$ cat src/rtl/mlp_seq_ctrl.sv
// Stream sequencer for the MLP inference datapath: routes pixels/weights/biases,
// writes back hidden activations and keeps a running argmax over the output layer.
module mlp_seq_ctrl #(
  parameter int unsigned DATA_W  = 32,
  parameter int unsigned WIDTH   = 18,
  parameter int unsigned RES_W   = 18,
  parameter int unsigned IMG_LEN = 784,
  parameter int unsigned HID_N   = 30,
  parameter int unsigned OUT_N   = 10,
  parameter int unsigned ADDR_W  = 10
) (
  input  logic                    clk,
  input  logic                    reset,
  input  logic                    start,
  output logic                    ready,
  output logic [3:0]              cl_num,
  input  logic [DATA_W-1:0]       s_axis_tdata,
  input  logic                    s_axis_tvalid,
  output logic                    s_axis_tready,
  output logic [WIDTH-1:0]        dp_data,
  output logic                    img_we,
  output logic [ADDR_W-1:0]       img_addr,
  output logic                    mac_en,
  output logic                    mac_clr,
  output logic                    x_sel,
  output logic [ADDR_W-1:0]       x_rd_addr,
  output logic                    bias_en,
  input  logic                    res_valid,
  input  logic signed [RES_W-1:0] res_data,
  output logic                    hid_we,
  output logic [ADDR_W-1:0]       hid_addr
);

  typedef enum logic [3:0] {
    StIdle, StImg, StW1, StB1, StWait1, StW2, StB2, StWait2, StFin
  } state_e;

  localparam logic [ADDR_W-1:0] ImgLast = ADDR_W'(IMG_LEN - 1);
  localparam logic [ADDR_W-1:0] HidLast = ADDR_W'(HID_N - 1);
  localparam logic [ADDR_W-1:0] OutLast = ADDR_W'(OUT_N - 1);
  localparam logic [ADDR_W-1:0] One     = ADDR_W'(1);

  state_e                    state_q, state_d;
  logic                      start_q;
  logic [ADDR_W-1:0]         pix_q, pix_d, nrn_q, nrn_d;
  logic signed [RES_W-1:0]   max_q, max_d;
  logic [3:0]                best_q, best_d;
  logic                      ready_q, ready_d;
  logic [3:0]                cl_num_q, cl_num_d;
  logic [WIDTH-1:0]          dp_data_q, dp_data_d;
  logic                      img_we_q, img_we_d, mac_en_q, mac_en_d, mac_clr_q, mac_clr_d;
  logic                      x_sel_q, x_sel_d, bias_en_q, bias_en_d, hid_we_q, hid_we_d;
  logic [ADDR_W-1:0]         img_addr_q, img_addr_d, x_rd_addr_q, x_rd_addr_d;
  logic [ADDR_W-1:0]         hid_addr_q, hid_addr_d;
  logic                      accept, start_rise;
  logic                      unused_tdata;

  assign s_axis_tready = (state_q == StImg) || (state_q == StW1) || (state_q == StB1) ||
                         (state_q == StW2)  || (state_q == StB2);
  assign accept        = s_axis_tvalid & s_axis_tready;
  assign start_rise    = start & ~start_q;
  assign unused_tdata  = ^s_axis_tdata[DATA_W-1:WIDTH];

  always_comb begin
    state_d     = state_q;
    pix_d       = pix_q;
    nrn_d       = nrn_q;
    max_d       = max_q;
    best_d      = best_q;
    ready_d     = ready_q;
    cl_num_d    = cl_num_q;
    dp_data_d   = dp_data_q;
    img_addr_d  = img_addr_q;
    x_sel_d     = x_sel_q;
    x_rd_addr_d = x_rd_addr_q;
    hid_addr_d  = hid_addr_q;
    img_we_d    = 1'b0;
    mac_en_d    = 1'b0;
    mac_clr_d   = 1'b0;
    bias_en_d   = 1'b0;
    hid_we_d    = 1'b0;
    if (accept) dp_data_d = s_axis_tdata[WIDTH-1:0];

    unique case (state_q)
      StIdle: begin
        if (start_rise) begin
          state_d = StImg;
          pix_d   = '0;
          nrn_d   = '0;
          ready_d = 1'b0;
        end
      end
      StImg: begin
        if (accept) begin
          img_we_d   = 1'b1;
          img_addr_d = pix_q;
          pix_d      = pix_q + One;
          if (pix_q == ImgLast) begin
            state_d = StW1;
            pix_d   = '0;
            nrn_d   = '0;
          end
        end
      end
      StW1, StW2: begin
        if (accept) begin
          mac_en_d    = 1'b1;
          mac_clr_d   = (pix_q == '0);
          x_sel_d     = (state_q == StW2);
          x_rd_addr_d = pix_q;
          pix_d       = pix_q + One;
          if (state_q == StW1 && pix_q == ImgLast) state_d = StB1;
          if (state_q == StW2 && pix_q == HidLast) state_d = StB2;
        end
      end
      StB1: begin
        if (accept) begin
          bias_en_d = 1'b1;
          state_d   = StWait1;
        end
      end
      StB2: begin
        if (accept) begin
          bias_en_d = 1'b1;
          state_d   = StWait2;
        end
      end
      StWait1: begin
        if (res_valid) begin
          hid_we_d   = 1'b1;
          hid_addr_d = nrn_q;
          pix_d      = '0;
          if (nrn_q == HidLast) begin
            state_d = StW2;
            nrn_d   = '0;
          end else begin
            state_d = StW1;
            nrn_d   = nrn_q + One;
          end
        end
      end
      StWait2: begin
        if (res_valid) begin
          // Strict compare so ties keep the lower neuron index.
          if (nrn_q == '0 || res_data > max_q) begin
            max_d  = res_data;
            best_d = 4'(nrn_q);
          end
          if (nrn_q == OutLast) begin
            state_d = StFin;
          end else begin
            state_d = StW2;
            nrn_d   = nrn_q + One;
            pix_d   = '0;
          end
        end
      end
      StFin: begin
        cl_num_d = best_q;
        ready_d  = 1'b1;
        state_d  = StIdle;
      end
      default: state_d = StIdle;
    endcase
  end

  always_ff @(posedge clk or posedge reset) begin
    if (reset) begin
      state_q     <= StIdle;
      start_q     <= 1'b0;
      pix_q       <= '0;
      nrn_q       <= '0;
      max_q       <= '0;
      best_q      <= '0;
      ready_q     <= 1'b1;
      cl_num_q    <= '0;
      dp_data_q   <= '0;
      img_we_q    <= 1'b0;
      img_addr_q  <= '0;
      mac_en_q    <= 1'b0;
      mac_clr_q   <= 1'b0;
      x_sel_q     <= 1'b0;
      x_rd_addr_q <= '0;
      bias_en_q   <= 1'b0;
      hid_we_q    <= 1'b0;
      hid_addr_q  <= '0;
    end else begin
      state_q     <= state_d;
      start_q     <= start;
      pix_q       <= pix_d;
      nrn_q       <= nrn_d;
      max_q       <= max_d;
      best_q      <= best_d;
      ready_q     <= ready_d;
      cl_num_q    <= cl_num_d;
      dp_data_q   <= dp_data_d;
      img_we_q    <= img_we_d;
      img_addr_q  <= img_addr_d;
      mac_en_q    <= mac_en_d;
      mac_clr_q   <= mac_clr_d;
      x_sel_q     <= x_sel_d;
      x_rd_addr_q <= x_rd_addr_d;
      bias_en_q   <= bias_en_d;
      hid_we_q    <= hid_we_d;
      hid_addr_q  <= hid_addr_d;
    end
  end

  assign ready     = ready_q;
  assign cl_num    = cl_num_q;
  assign dp_data   = dp_data_q;
  assign img_we    = img_we_q;
  assign img_addr  = img_addr_q;
  assign mac_en    = mac_en_q;
  assign mac_clr   = mac_clr_q;
  assign x_sel     = x_sel_q;
  assign x_rd_addr = x_rd_addr_q;
  assign bias_en   = bias_en_q;
  assign hid_we    = hid_we_q;
  assign hid_addr  = hid_addr_q;

endmodule
$ cat config.mk
export PLATFORM = ihp-sg13g2
export DESIGN_NAME = mlp_seq_ctrl
export DESIGN_NICKNAME = d
export VERILOG_FILES = /design/src/rtl/mlp_seq_ctrl.sv
export SDC_FILE = /design/constraint.sdc
export NUM_CORES = 1
export LEC_CHECK = 0
export BUFFER_PORTS_ARGS = -buffer_cell sg13g2_buf_4
export CORE_MARGIN = 30
export CORE_UTILIZATION = 35
export DETAILED_ROUTE_END_ITERATION = 6
export SYNTH_ARGS = -nofsm -noshare
export SYNTH_HDL_FRONTEND = slang
export SYNTH_SLANG_ARGS = --single-unit
$ cat constraint.sdc
create_clock -name clk -period 3.1 [get_ports clk]
set_clock_uncertainty 0.1 [all_clocks]
set_input_delay 0.465 -clock clk [delete_from_list [all_inputs] [get_ports clk]]
set_output_delay 0.465 -clock clk [all_outputs]
set_load 0.01 [all_outputs]
==> results of run 1 <==
[flip-flops by register name, summed over array words and instances, names as in the netlist, 4 cells and up]
signal / cells
x_rd_addr: 10
pix_q: 10
img_addr: 10
nrn_q: 10
max_q: 18
best_q: 4
state_q: 4
cl_num: 4
hid_addr: 10
dp_data: 18
[worst min path at each step]
| stage | startpoint | end | slack (ns) |
|---|---|---|---|
| finish | start | start_q$_DFF_PP0_ | 0.16 |
| global placement | hid_addr[2]$_DFFE_PP0P_ | hid_addr[2]$_DFFE_PP0P_ | 0.18 |
| floorplan | max_q[17]$_DFFE_PP0P_ | max_q[17]$_DFFE_PP0P_ | 0.18 |
| CTS | start | start_q$_DFF_PP0_ | 0.15 |
| detailed placement | hid_addr[2]$_DFFE_PP0P_ | hid_addr[2]$_DFFE_PP0P_ | 0.19 |
| global route | start | start_q$_DFF_PP0_ | 0.13 |
[metrics by stage]
stage	instance area, um^2	worst slack, ns	utilization
3_5_place_dp	11000	0.797	0.399
5_1_grt	11800	0.769	0.428
3_3_place_gp	11000	0.792	0.399
6_report	11800	0.962	0.428
4_1_cts	11800	0.987	0.428
2_1_floorplan	9710	0.505	-
[layout by cell type, fill, tap and decap left out]
cell type	synthesis	routed
a21o_2	1	1
buf_1	9	40
buf_16	0	16
a21o_1	5	5
nor2_2	1	1
nand2_1	23	23
a21oi_1	24	24
nor2_1	26	26
buf_8	6	1
buf_4	5	100
nand3b_1	6	6
nor4_1	5	5
or4_1	5	5
nand2b_2	2	2
a221oi_1	6	6
a22oi_1	2	2
dfrbpq_1	106	106
or3_1	2	2
nor2b_1	17	17
nor3_1	6	6
nor3_2	2	2
nor4_2	3	3
nand4_1	6	6
and4_1	2	2
and3_1	4	4
o21ai_1	52	52
mux2_1	74	74
nand2b_1	26	26
nor2b_2	1	1
or2_1	6	6
nand3_1	10	10
nand2_2	1	1
xnor2_1	11	11
and2_1	7	7
xor2_1	4	4
inv_1	21	27
[cells by family after synthesis]
group	synth area share
AND/OR/NAND/NOR	0.159
buffers and inverters	0.0555
XOR/XNOR	0.0224
AO/OA/AOI/OAI	0.0902
flip-flops	0.535
multiplexers	0.138
[report_power, final]
part / internal (W) / total (W) / switching, W
Sequential: 0.00196 / 0.00202 / 0.0000588
Combinational: 0.000156 / 0.000280 / 0.000124
Clock: 0.000779 / 0.00118 / 0.000396
Total: 0.00290 / 0.00347 / 0.000578
[layer usage]
layer   global-route usage  up-vias  wire length (um)
Metal4                   0        0               110
Metal2               0.120     1827              9520
Metal5                   0        -                 0
Metal1                   -     2074                 -
Metal3              0.0852       41              9240
[worst max-delay path, delay by kind of cell (launching register included)]
family / cells / cell delay [ns]
AND/OR/NAND/NOR: 4 / 0.69
AO/OA/AOI/OAI: 3 / 0.59
flip-flops: 1 / 0.18
buffers and inverters: 3 / 0.45
[layout make-up]
cell class | count | area, um^2
Clock buffer | 17 | 749
Clock inverter | 6 | 32.7
Fill cell | 1602 | 15800
Inverter | 21 | 114
Multi-Input combinational cell | 340 | 3980
Sequential cell | 106 | 5190
Timing Repair Buffer | 140 | 1740
==> results.py, run 1 <==
metrics = {
    "worst_setup_path": {
        "r2r_cells": 10,
        "cp_data_arrival_time_ns": 2.22,
        "endpoint_kind": "flop",
        "cpPeakStageDelay_ns": 0.36,
        "regToRegEndpoint": "pix_q[2]$_DFFE_PP0P_",
        "worst_r2r_startpoint": "state_q[0]$_DFFE_PP0P_",
        "timing.setup.critical_path_class": "reg2reg",
        "critical_path.startpoint": "state_q[0]$_DFFE_PP0P_",
        "endpoint_required_time_on_the_critical_path_ns": 3.18,
        "timing.critical_path.from_type": "flop",
        "critical_path.slowest_cell": "o21ai_1",
        "cp_max_fo": 8,
        "reg2reg_setup_slack_ns": 0.96,
        "crit_chain": "buf_1 > nor2_1 > o21ai_1 > o21ai_1 > or4_1 > buf_1 > buf_1 > nor2_1 > nand3_1 > o21ai_1",
        "worst_setup_path_endpoint": "pix_q[2]$_DFFE_PP0P_",
    },
    "floorplan": {
        "design.die.area_um2": 51300,
        "die_height_um": 227,
        "tap_cells": 0,
        "floorplan.io_pins": 115,
        "start_util": 0.352,
        "die_width_um": 227,
        "core_area_um2": 27600,
        "rows": 44,
    },
    "cts": {
        "cts_tree": "built",
        "clock_transition_time_at_the_flip_flop_clock_pins_of_the_worst_setup_and_hold_paths_ns": 0.03,
        "cts_setup_buffers": 0,
        "tritoncts_num_sinks": 106,
        "worst_skew_pair.late_latency_ns": 0.31,
        "cts_buffers": 17,
        "ctsRootBufferMaster": "buf_8",
        "holdBufCountCts": 0,
        "cts_max_path_buffers": 2,
        "cts-htree-levels": 4,
        "cts_resized": 0,
    },
    "final_layout": {
        "fin_cells": 630,
        "drive_gt1_frac": 0.203,
        "area_delta_synth_final_pct": 21.6,
        "n_antenna_cell": 0,
        "layout.nets": 681,
    },
    "timing": {
        "finalHoldViolations": 0,
        "final_period_utilization": 0.690,
        "drv_fanout": 1,
        "slew_violations": 0,
        "slew-limit-headroom": 0.839,
        "rsz0062_at_grt": "false",
        "setup_viol": 0,
        "worstMarginPinSlew_ns": 0.403,
        "timing.final.crit_period_ns": 2.14,
        "final.hold.worst_slack_ns": 0.159,
        "timing.fmax_mhz": 468,
        "setup_total_negative_slack_ns": 0,
    },
    "global_route": {
        "grt_pass1_wl_mm": 29.4,
        "grt_usage": 0.0505,
        "largest_net_degree_at_the_start_of_global_routing": 17,
        "antenna_violations_before_repair": 0,
        "grt_overflow_total": 0,
        "vias_in_the_first_global_route": 4147,
    },
    "flow_run": {
        "max-cap-violations": 0,
    },
    "route": {
        "drt_first_iter_violations": 188,
        "vias_per_cell": 6.26,
        "routed_wirelength_mm": 18.9,
        "antenna_left": 0,
        "vias": 3942,
        "drtPass1Iterations": 4,
        "drcViolationCount": 0,
        "drt-wirelength-per-cell_um": 29.9,
    },
    "min_path": {
        "min_path_cells": 1,
        "kind_of_path_behind_the_tightest_hold_check": "in2reg",
    },
    "yosys": {
        "post_synth_most_frequent_cells": "106 x dfrbpq_1, 74 x mux2_1, 52 x o21ai_1, 26 x nand2b_1, 26 x nor2_1",
        "synthCells": 503,
        "synth-main-ff-cell": "dfrbpq_1",
        "ys_seq_elements": 106,
        "netlist_area_um2": 9710,
        "mappedNetlistNets": 558,
        "postSynthAreaPerCell_um2": 19.3,
        "synth.top_cells.by_area": "dfrbpq_1 53%, mux2_1 14%, o21ai_1 4.9%, nand2b_1 2.4%, a21oi_1 2.2%",
        "netlist.top_cell.by_area": "dfrbpq_1",
        "synthMostInstantiatedCell": "dfrbpq_1",
        "synth.yosys.seq_area_share": 0.535,
        "post_synth_num_cell_types": 36,
        "ys_warn_count": 1,
        "synth_largest_type_area_fraction": 0.535,
    },
    "power_and_ir_drop": {
        "p_per_area_nw_per_um2": 294,
        "power.static_leakage_nw": 1080,
        "worst_ir_drop_vdd_mv": 3.61,
        "p_total_w": 0.00347,
    },
    "status": {
        "outcome": "finished with violations",
        "failed_checks": "fanout limit",
    },
    "placement": {
        "dpl.hpwl_mm": 15.1,
        "finalWeightedCongestion": 0.559,
        "port-buffer-count": 100,
        "total_placed_cells_including_tap_cells": 607,
    },
}
Power figures use the tool's default switching activity.
==> run 2: changes to the inputs <==
--- a/config.mk
+++ b/config.mk
@@ -5,6 +5,7 @@
 export SDC_FILE = /design/constraint.sdc
 export NUM_CORES = 1
 export LEC_CHECK = 0
+export ABC_AREA = 1
 export BUFFER_PORTS_ARGS = -buffer_cell sg13g2_buf_4
 export CORE_MARGIN = 30
 export CORE_UTILIZATION = 35
==> constraint.sdc (replaced) <==
create_clock -name clk -period 1.75 [get_ports clk]
set_clock_uncertainty 0.1 [all_clocks]
set_input_delay 0.2625 -clock clk [delete_from_list [all_inputs] [get_ports clk]]
set_output_delay 0.2625 -clock clk [all_outputs]
set_load 0.01 [all_outputs]
==> run 2 against run 1 <==
- the run ends with fanout limit, setup timing unresolved
- utilization increased by 4.1 points
- setup slack got worse by 0.98 ns
- sequential power up 140%
- area after synthesis is 7.1% lower
- count of clock-buffer cells in the layout unchanged
- critical path depth is 2 higher
- critical path type unchanged
- largest cell class unchanged
- largest power group unchanged
- highest routed layer unchanged
==> results.py, run 2 <==
metrics = {
    "global_route": {
        "largest_net_degree_at_the_start_of_global_routing": 17,
        "grt_overflow_total": 0,
        "vias_in_the_first_global_route": 4370,
        "grt_usage": 0.0523,
        "grt_pass1_wl_mm": 29.2,
        "antenna_violations_before_repair": 0,
    },
    "route": {
        "route.layer.metal2.wl_mm": 10.4,
        "drt_first_iter_violations": 193,
        "vias": 4330,
        "drcViolationCount": 0,
        "drt-wirelength-per-cell_um": 26.3,
        "vias_per_cell": 5.78,
        "drtPass1Iterations": 4,
        "dr_wl_metal4_um": 524,
        "route.metal3.wl_mm": 8.78,
        "routed_wirelength_mm": 19.7,
        "antenna_left": 0,
    },
    "timing": {
        "final_period_utilization": 1.01,
        "setup_viol": 2,
        "slew-limit-headroom": 0.835,
        "setup_total_negative_slack_ns": -0.0255,
        "timing.final.crit_period_ns": 1.76,
        "slew_violations": 0,
        "timing.fmax_mhz": 567,
        "rsz0062_at_grt": "true",
        "final_critical_path_setup_slack_ns": -0.0146,
        "finalHoldViolations": 0,
        "worstMarginPinSlew_ns": 0.415,
        "drv_fanout": 1,
    },
    "yosys": {
        "ys_seq_elements": 106,
        "ys_warn_count": 1,
        "post_synth_num_cell_types": 27,
        "mappedNetlistNets": 609,
        "synthCells": 554,
        "synth-main-ff-cell": "dfrbpq_1",
        "synthMostInstantiatedCell": "dfrbpq_1",
        "postSynthAreaPerCell_um2": 16.3,
        "synth_largest_type_area_fraction": 0.576,
        "post_synth_most_frequent_cells": "106 x dfrbpq_1, 86 x nand2_1, 80 x nor2_1, 61 x inv_1, 47 x a21oi_1",
        "synth.top_cells.by_area": "dfrbpq_1 58%, nand2_1 6.9%, nor2_1 6.4%, a21oi_1 4.7%, mux2_1 4.6%",
        "netlist_area_um2": 9020,
        "netlist.top_cell.by_area": "dfrbpq_1",
        "synth.yosys.seq_area_share": 0.576,
    },
    "final_layout": {
        "fill_cell_instance_count_of_the_final_layout": 1486,
        "most-common-layout-cells": "102 x dfrbpq_1, 102 x buf_4, 83 x nand2_1, 74 x nor2_1, 74 x buf_1",
        "n_antenna_cell": 0,
        "area_delta_synth_final_pct": 32.2,
        "layout.nets": 800,
        "seq_area_um2": 5200,
        "multi_input_area_um2": 3430,
        "drive_gt1_frac": 0.231,
        "finish.utilization": 0.468,
    },
    "worst_setup_path": {
        "timing.setup.critical_path_class": "reg2reg",
        "regToRegEndpoint": "nrn_q[7]$_DFFE_PP0P_",
        "endpoint_kind": "flop",
        "critical_path.startpoint": "state_q[0]$_DFFE_PP0P_",
        "timing.critical_path.from_type": "flop",
        "worst_r2r_startpoint": "state_q[0]$_DFFE_PP0P_",
        "worst_setup_path_endpoint": "nrn_q[7]$_DFFE_PP0P_",
        "cp_data_arrival_time_ns": 1.84,
        "endpoint_required_time_on_the_critical_path_ns": 1.82,
        "cp_max_fo": 5,
        "reg2reg_setup_slack_ns": -0.01,
        "r2r_cells": 12,
    },
    "cts": {
        "cts_tree": "built",
        "ctsRootBufferMaster": "buf_8",
        "cts_max_path_buffers": 2,
        "cts-htree-levels": 4,
        "worst_skew_pair.late_latency_ns": 0.30,
        "tritoncts_num_sinks": 106,
        "cts_buffers": 17,
        "clock_transition_time_at_the_flip_flop_clock_pins_of_the_worst_setup_and_hold_paths_ns": 0.03,
    },
    "flow_run": {
        "max-cap-violations": 0,
    },
    "min_path": {
        "holdCritStartpoint": "res_data[2]",
        "kind_of_path_behind_the_tightest_hold_check": "in2reg",
    },
    "floorplan": {
        "die_width_um": 221,
        "rows": 42,
        "floorplan.io_pins": 115,
        "design.die.area_um2": 48600,
        "die_height_um": 221,
        "core_area_um2": 25500,
        "start_util": 0.355,
        "tap_cells": 0,
    },
    "placement": {
        "finalWeightedCongestion": 0.561,
        "port-buffer-count": 100,
        "dpl.hpwl_mm": 15.4,
    },
    "status": {
        "outcome": "finished with violations",
        "failed_checks": "fanout limit, setup timing",
    },
    "power_and_ir_drop": {
        "worst_ir_drop_vdd_mv": 10.9,
        "p_per_area_nw_per_um2": 825,
        "power.static_leakage_nw": 928,
    },
}
run 2: area by class of cell:
type                       count  area share
clock buffer                  17      0.0628
clock inverter                 6     0.00274
inverter                      65      0.0312
multi-input combinational    368       0.288
sequential                   106       0.436
timing repair buffer         187       0.179
run 2: metrics by stage:
step / std cells / cell area, um^2 / hold slack (ns) / worst slack [ns] / power [W]
2_1_floorplan: 554 / 9020 / 0.165 / 0.220 / 0.00618
3_3_place_gp: 690 / 10800 / 0.175 / 0.0121 / 0.00743
3_5_place_dp: 690 / 10800 / 0.180 / -0.0590 / 0.00753
4_1_cts: 714 / 11600 / 0.0193 / 0.0265 / 0.00965
5_1_grt: 749 / 11900 / 0.0234 / -0.0979 / 0.0104
6_report: 749 / 11900 / 0.0399 / -0.0146 / 0.00984
run 2: worst min-delay path by stage:
stage,cells past startpoint,endpoint,slack [ns]
final,3,max_q[2]$_DFFE_PP0P_,0.04
after global placement,2,max_q[9]$_DFFE_PP0P_,0.17
after global routing,3,max_q[2]$_DFFE_PP0P_,0.02
after CTS,3,max_q[2]$_DFFE_PP0P_,0.02
after floorplan,2,max_q[10]$_DFFE_PP0P_,0.17
after detailed placement,2,best_q[3]$_DFFE_PP0P_,0.18
run 2: power breakdown:
part | switching [W] | internal (W)
clock network | 0.000708 | 0.00138
registers | 0.000345 | 0.00449
logic | 0.00148 | 0.00144
run 2: cells by family (layout without fill, tap and decap cells):
kind of cell    after synthesis  in the layout  share of synthesized area
xor+xnor                      1              1                    0.00161
flops                       106            106                      0.576
compound gates               67             67                     0.0688
buf+inv                      80            275                     0.0535
simple gates                277            277                      0.254
mux                          23             23                     0.0463
run 2: worst max-delay path: stages, from the launching register on:
cell and delay [ns]:
dfrbpq_2 0.22, nor2_2 0.08, buf_1 0.08, o21ai_1 0.16
nand2_2 0.12, a21oi_2 0.10, nand2_2 0.10, nor2_2 0.13
nand3_1 0.13, nor3_2 0.14, and3_1 0.16, o21ai_1 0.07
nor2_1 0.05
run 2: timing repair:
item                                    in CTS  in global routing
setup buffers                                0                 36
hold buffers                                 1                  0
pin swaps                                    0                 16
endpoints found under the hold margin        1                  0
resized for setup                            1                 21
endpoints found under the setup margin       1                 48
run 2: routing by layer:
metal   track usage  vias to the layer above  share of wire
Metal3       0.0853                       91           0.45
Metal1            -                     2280              -
Metal2        0.128                     1959           0.53
Metal4     0.000269                        0          0.027
Metal5            0                        -              0
==> run 3: changes to the inputs <==
--- a/config.mk
+++ b/config.mk
@@ -10,6 +10,7 @@
 export CORE_MARGIN = 30
 export CORE_UTILIZATION = 35
 export DETAILED_ROUTE_END_ITERATION = 6
+export REMOVE_ABC_BUFFERS = 1
 export SYNTH_ARGS = -nofsm -noshare
 export SYNTH_HDL_FRONTEND = slang
 export SYNTH_SLANG_ARGS = --single-unit
==> run 3 against run 2 <==
- the flow finishes with violations (fanout limit)
- sequential power about the same
- count of clock-buffer cells in the layout unchanged
- flip-flop and latch count unchanged
- largest cell class unchanged
- highest routed layer unchanged
==> results.py, run 3 (synthesized netlist as in run 2, its figures left out) <==
metrics = {
    "floorplan": {
        "core_area_um2": 25500,
        "die_width_um": 221,
        "rows": 42,
        "die_height_um": 221,
        "tap_cells": 0,
        "floorplan.io_pins": 115,
        "start_util": 0.355,
        "design.die.area_um2": 48600,
    },
    "cts": {
        "ctsRootBufferMaster": "buf_8",
        "clock_transition_time_at_the_flip_flop_clock_pins_of_the_worst_setup_and_hold_paths_ns": 0.03,
        "cts_max_path_buffers": 2,
        "cts_buffers": 17,
        "tritoncts_num_sinks": 106,
        "cts_tree": "built",
        "worst_skew_pair.late_latency_ns": 0.30,
        "cts-htree-levels": 4,
    },
    "final_layout": {
        "layout.cells.most_common": "dfrbpq_1",
        "fin_cells": 730,
        "most-common-layout-cells": "104 x dfrbpq_1, 103 x buf_4, 82 x nand2_1, 79 x nor2_1, 66 x inv_1",
        "fill_cell_instance_count_of_the_final_layout": 1496,
        "layout.nets": 781,
        "post-route-cell-area_um2": 11800,
        "area_delta_synth_final_pct": 30.9,
        "n_antenna_cell": 0,
        "drive_gt1_frac": 0.225,
    },
    "global_route": {
        "grt_usage": 0.0519,
        "largest_net_degree_at_the_start_of_global_routing": 17,
        "antenna_violations_before_repair": 0,
        "grt.metal3_usage": 0.0804,
        "vias_in_the_first_global_route": 4338,
        "grt_most_used_layer": "Metal2",
        "grt_pass1_wl_mm": 29.0,
        "grt_overflow_total": 0,
        "global_route.usage.metal4": 0,
        "globalRoutemetal2Util": 0.133,
    },
    "power_and_ir_drop": {
        "power.static_leakage_nw": 932,
        "worst_ir_drop_vdd_mv": 9.96,
        "p_per_area_nw_per_um2": 819,
    },
    "flow_run": {
        "max-cap-violations": 0,
    },
    "min_path": {
        "kind_of_path_behind_the_tightest_hold_check": "in2reg",
        "min_path_cells": 3,
    },
    "timing": {
        "worstMarginPinSlew_ns": 0.403,
        "drv_fanout": 1,
        "slew_violations": 0,
        "finalHoldViolations": 0,
        "setup_viol": 0,
        "slew-limit-headroom": 0.839,
        "final_period_utilization": 0.971,
        "rsz0062_at_grt": "true",
        "timing.fmax_mhz": 589,
        "timing.final.crit_period_ns": 1.70,
    },
    "placement": {
        "dpl.hpwl_mm": 15.5,
        "total_placed_cells_including_tap_cells": 695,
        "port-buffer-count": 100,
        "postPlaceCellArea_um2": 10900,
        "finalWeightedCongestion": 0.508,
    },
    "route": {
        "drt-wirelength-per-cell_um": 25.9,
        "drtPass1Iterations": 4,
        "drt_first_iter_violations": 193,
        "antenna_left": 0,
        "drcViolationCount": 0,
        "vias_per_cell": 5.71,
        "routed_wirelength_mm": 18.9,
        "vias": 4170,
    },
    "worst_setup_path": {
        "critical_path.slowest_cell": "dfrbpq_1",
        "timing.critical_path.from_type": "flop",
        "cp_max_fo": 4,
        "r2r_cells": 11,
        "timing.setup.critical_path_class": "reg2reg",
        "cpPeakStageDelay_ns": 0.22,
        "cp_data_arrival_time_ns": 1.77,
        "crit_chain": "inv_1 > nor4_2 > nand3_1 > nand2_1 > nand2_1 > nor2_2 > nand3_1 > nor3_2 > and3_1 > o21ai_1 > nor2_1",
        "reg2reg_setup_slack_ns": 0.05,
        "endpoint_kind": "flop",
        "endpoint_required_time_on_the_critical_path_ns": 1.82,
    },
    "status": {
        "failed_checks": "fanout limit",
        "outcome": "finished with violations",
    },
}
## run 3: area by class of cell
class,instances,area [um^2],area share
clock inverter,6,32.7,0.00277
sequential,106,5200,0.440
inverter,65,370,0.0313
multi-input combinational,368,3390,0.287
clock buffer,17,749,0.0635
timing repair buffer,168,2070,0.175
## run 3: power breakdown
group | switching (W) | internal [W]
logic | 0.00139 | 0.00138
registers | 0.000344 | 0.00449
clock network | 0.000693 | 0.00138
total | 0.00243 | 0.00725
## run 3: worst paths after layout
check | startpoint | end
max in group asynchronous | reset | hid_addr[5]$_DFFE_PP0P_
worst min register to register | max_q[3]$_DFFE_PP0P_ | max_q[3]$_DFFE_PP0P_
worst max register to register | pix_q[8]$_DFFE_PP0P_ | nrn_q[7]$_DFFE_PP0P_
worst min-delay path | res_data[3] | max_q[3]$_DFFE_PP0P_
worst max-delay path | pix_q[8]$_DFFE_PP0P_ | nrn_q[7]$_DFFE_PP0P_
min in group asynchronous | reset | state_q[0]$_DFFE_PP0P_
## run 3: repair_timing
| action | in CTS | in global routing |
|---|---|---|
| endpoints found under the hold margin | 1 | 0 |
| endpoints found under the setup margin | 1 | 42 |
| setup buffers | 0 | 11 |
| pin swaps | 1 | 7 |
| hold buffers | 1 | 0 |
| resized for setup | 2 | 12 |
## run 3: worst max-delay path, delay by kind of cell (launching register included)
kind	cells	cell delay [ns]
and+or+nand+nor	9	1.08
DFF	1	0.22
buffers and inverters	1	0.11
AOI/OAI and AO/OA	1	0.07
## run 3: routing by layer
layer	wire (um)	vias to the layer above	part of all wire
Metal2	10600	1870	0.56
Metal4	320	0	0.017
Metal1	-	2243	-
Metal3	8000	57	0.42
Metal5	0	-	0
## run 3: through the flow
| step | power [W] | utilization | setup WS (ns) | setup TNS, ns | hold slack [ns] |
|---|---|---|---|---|---|
| 6_report | 0.00968 | 0.464 | 0.0516 | 0 | 0.0412 |
| 5_1_grt | 0.0102 | 0.464 | -0.0697 | -0.158 | 0.0229 |
| 4_1_cts | 0.00968 | 0.459 | 0.00822 | 0 | 0.0179 |
| 3_5_place_dp | 0.00757 | 0.427 | -0.0327 | -0.391 | 0.179 |
| 3_3_place_gp | 0.00748 | 0.427 | -0.0358 | -0.568 | 0.176 |
| 2_1_floorplan | 0.00616 | - | -0.642 | -71.51 | 0.165 |
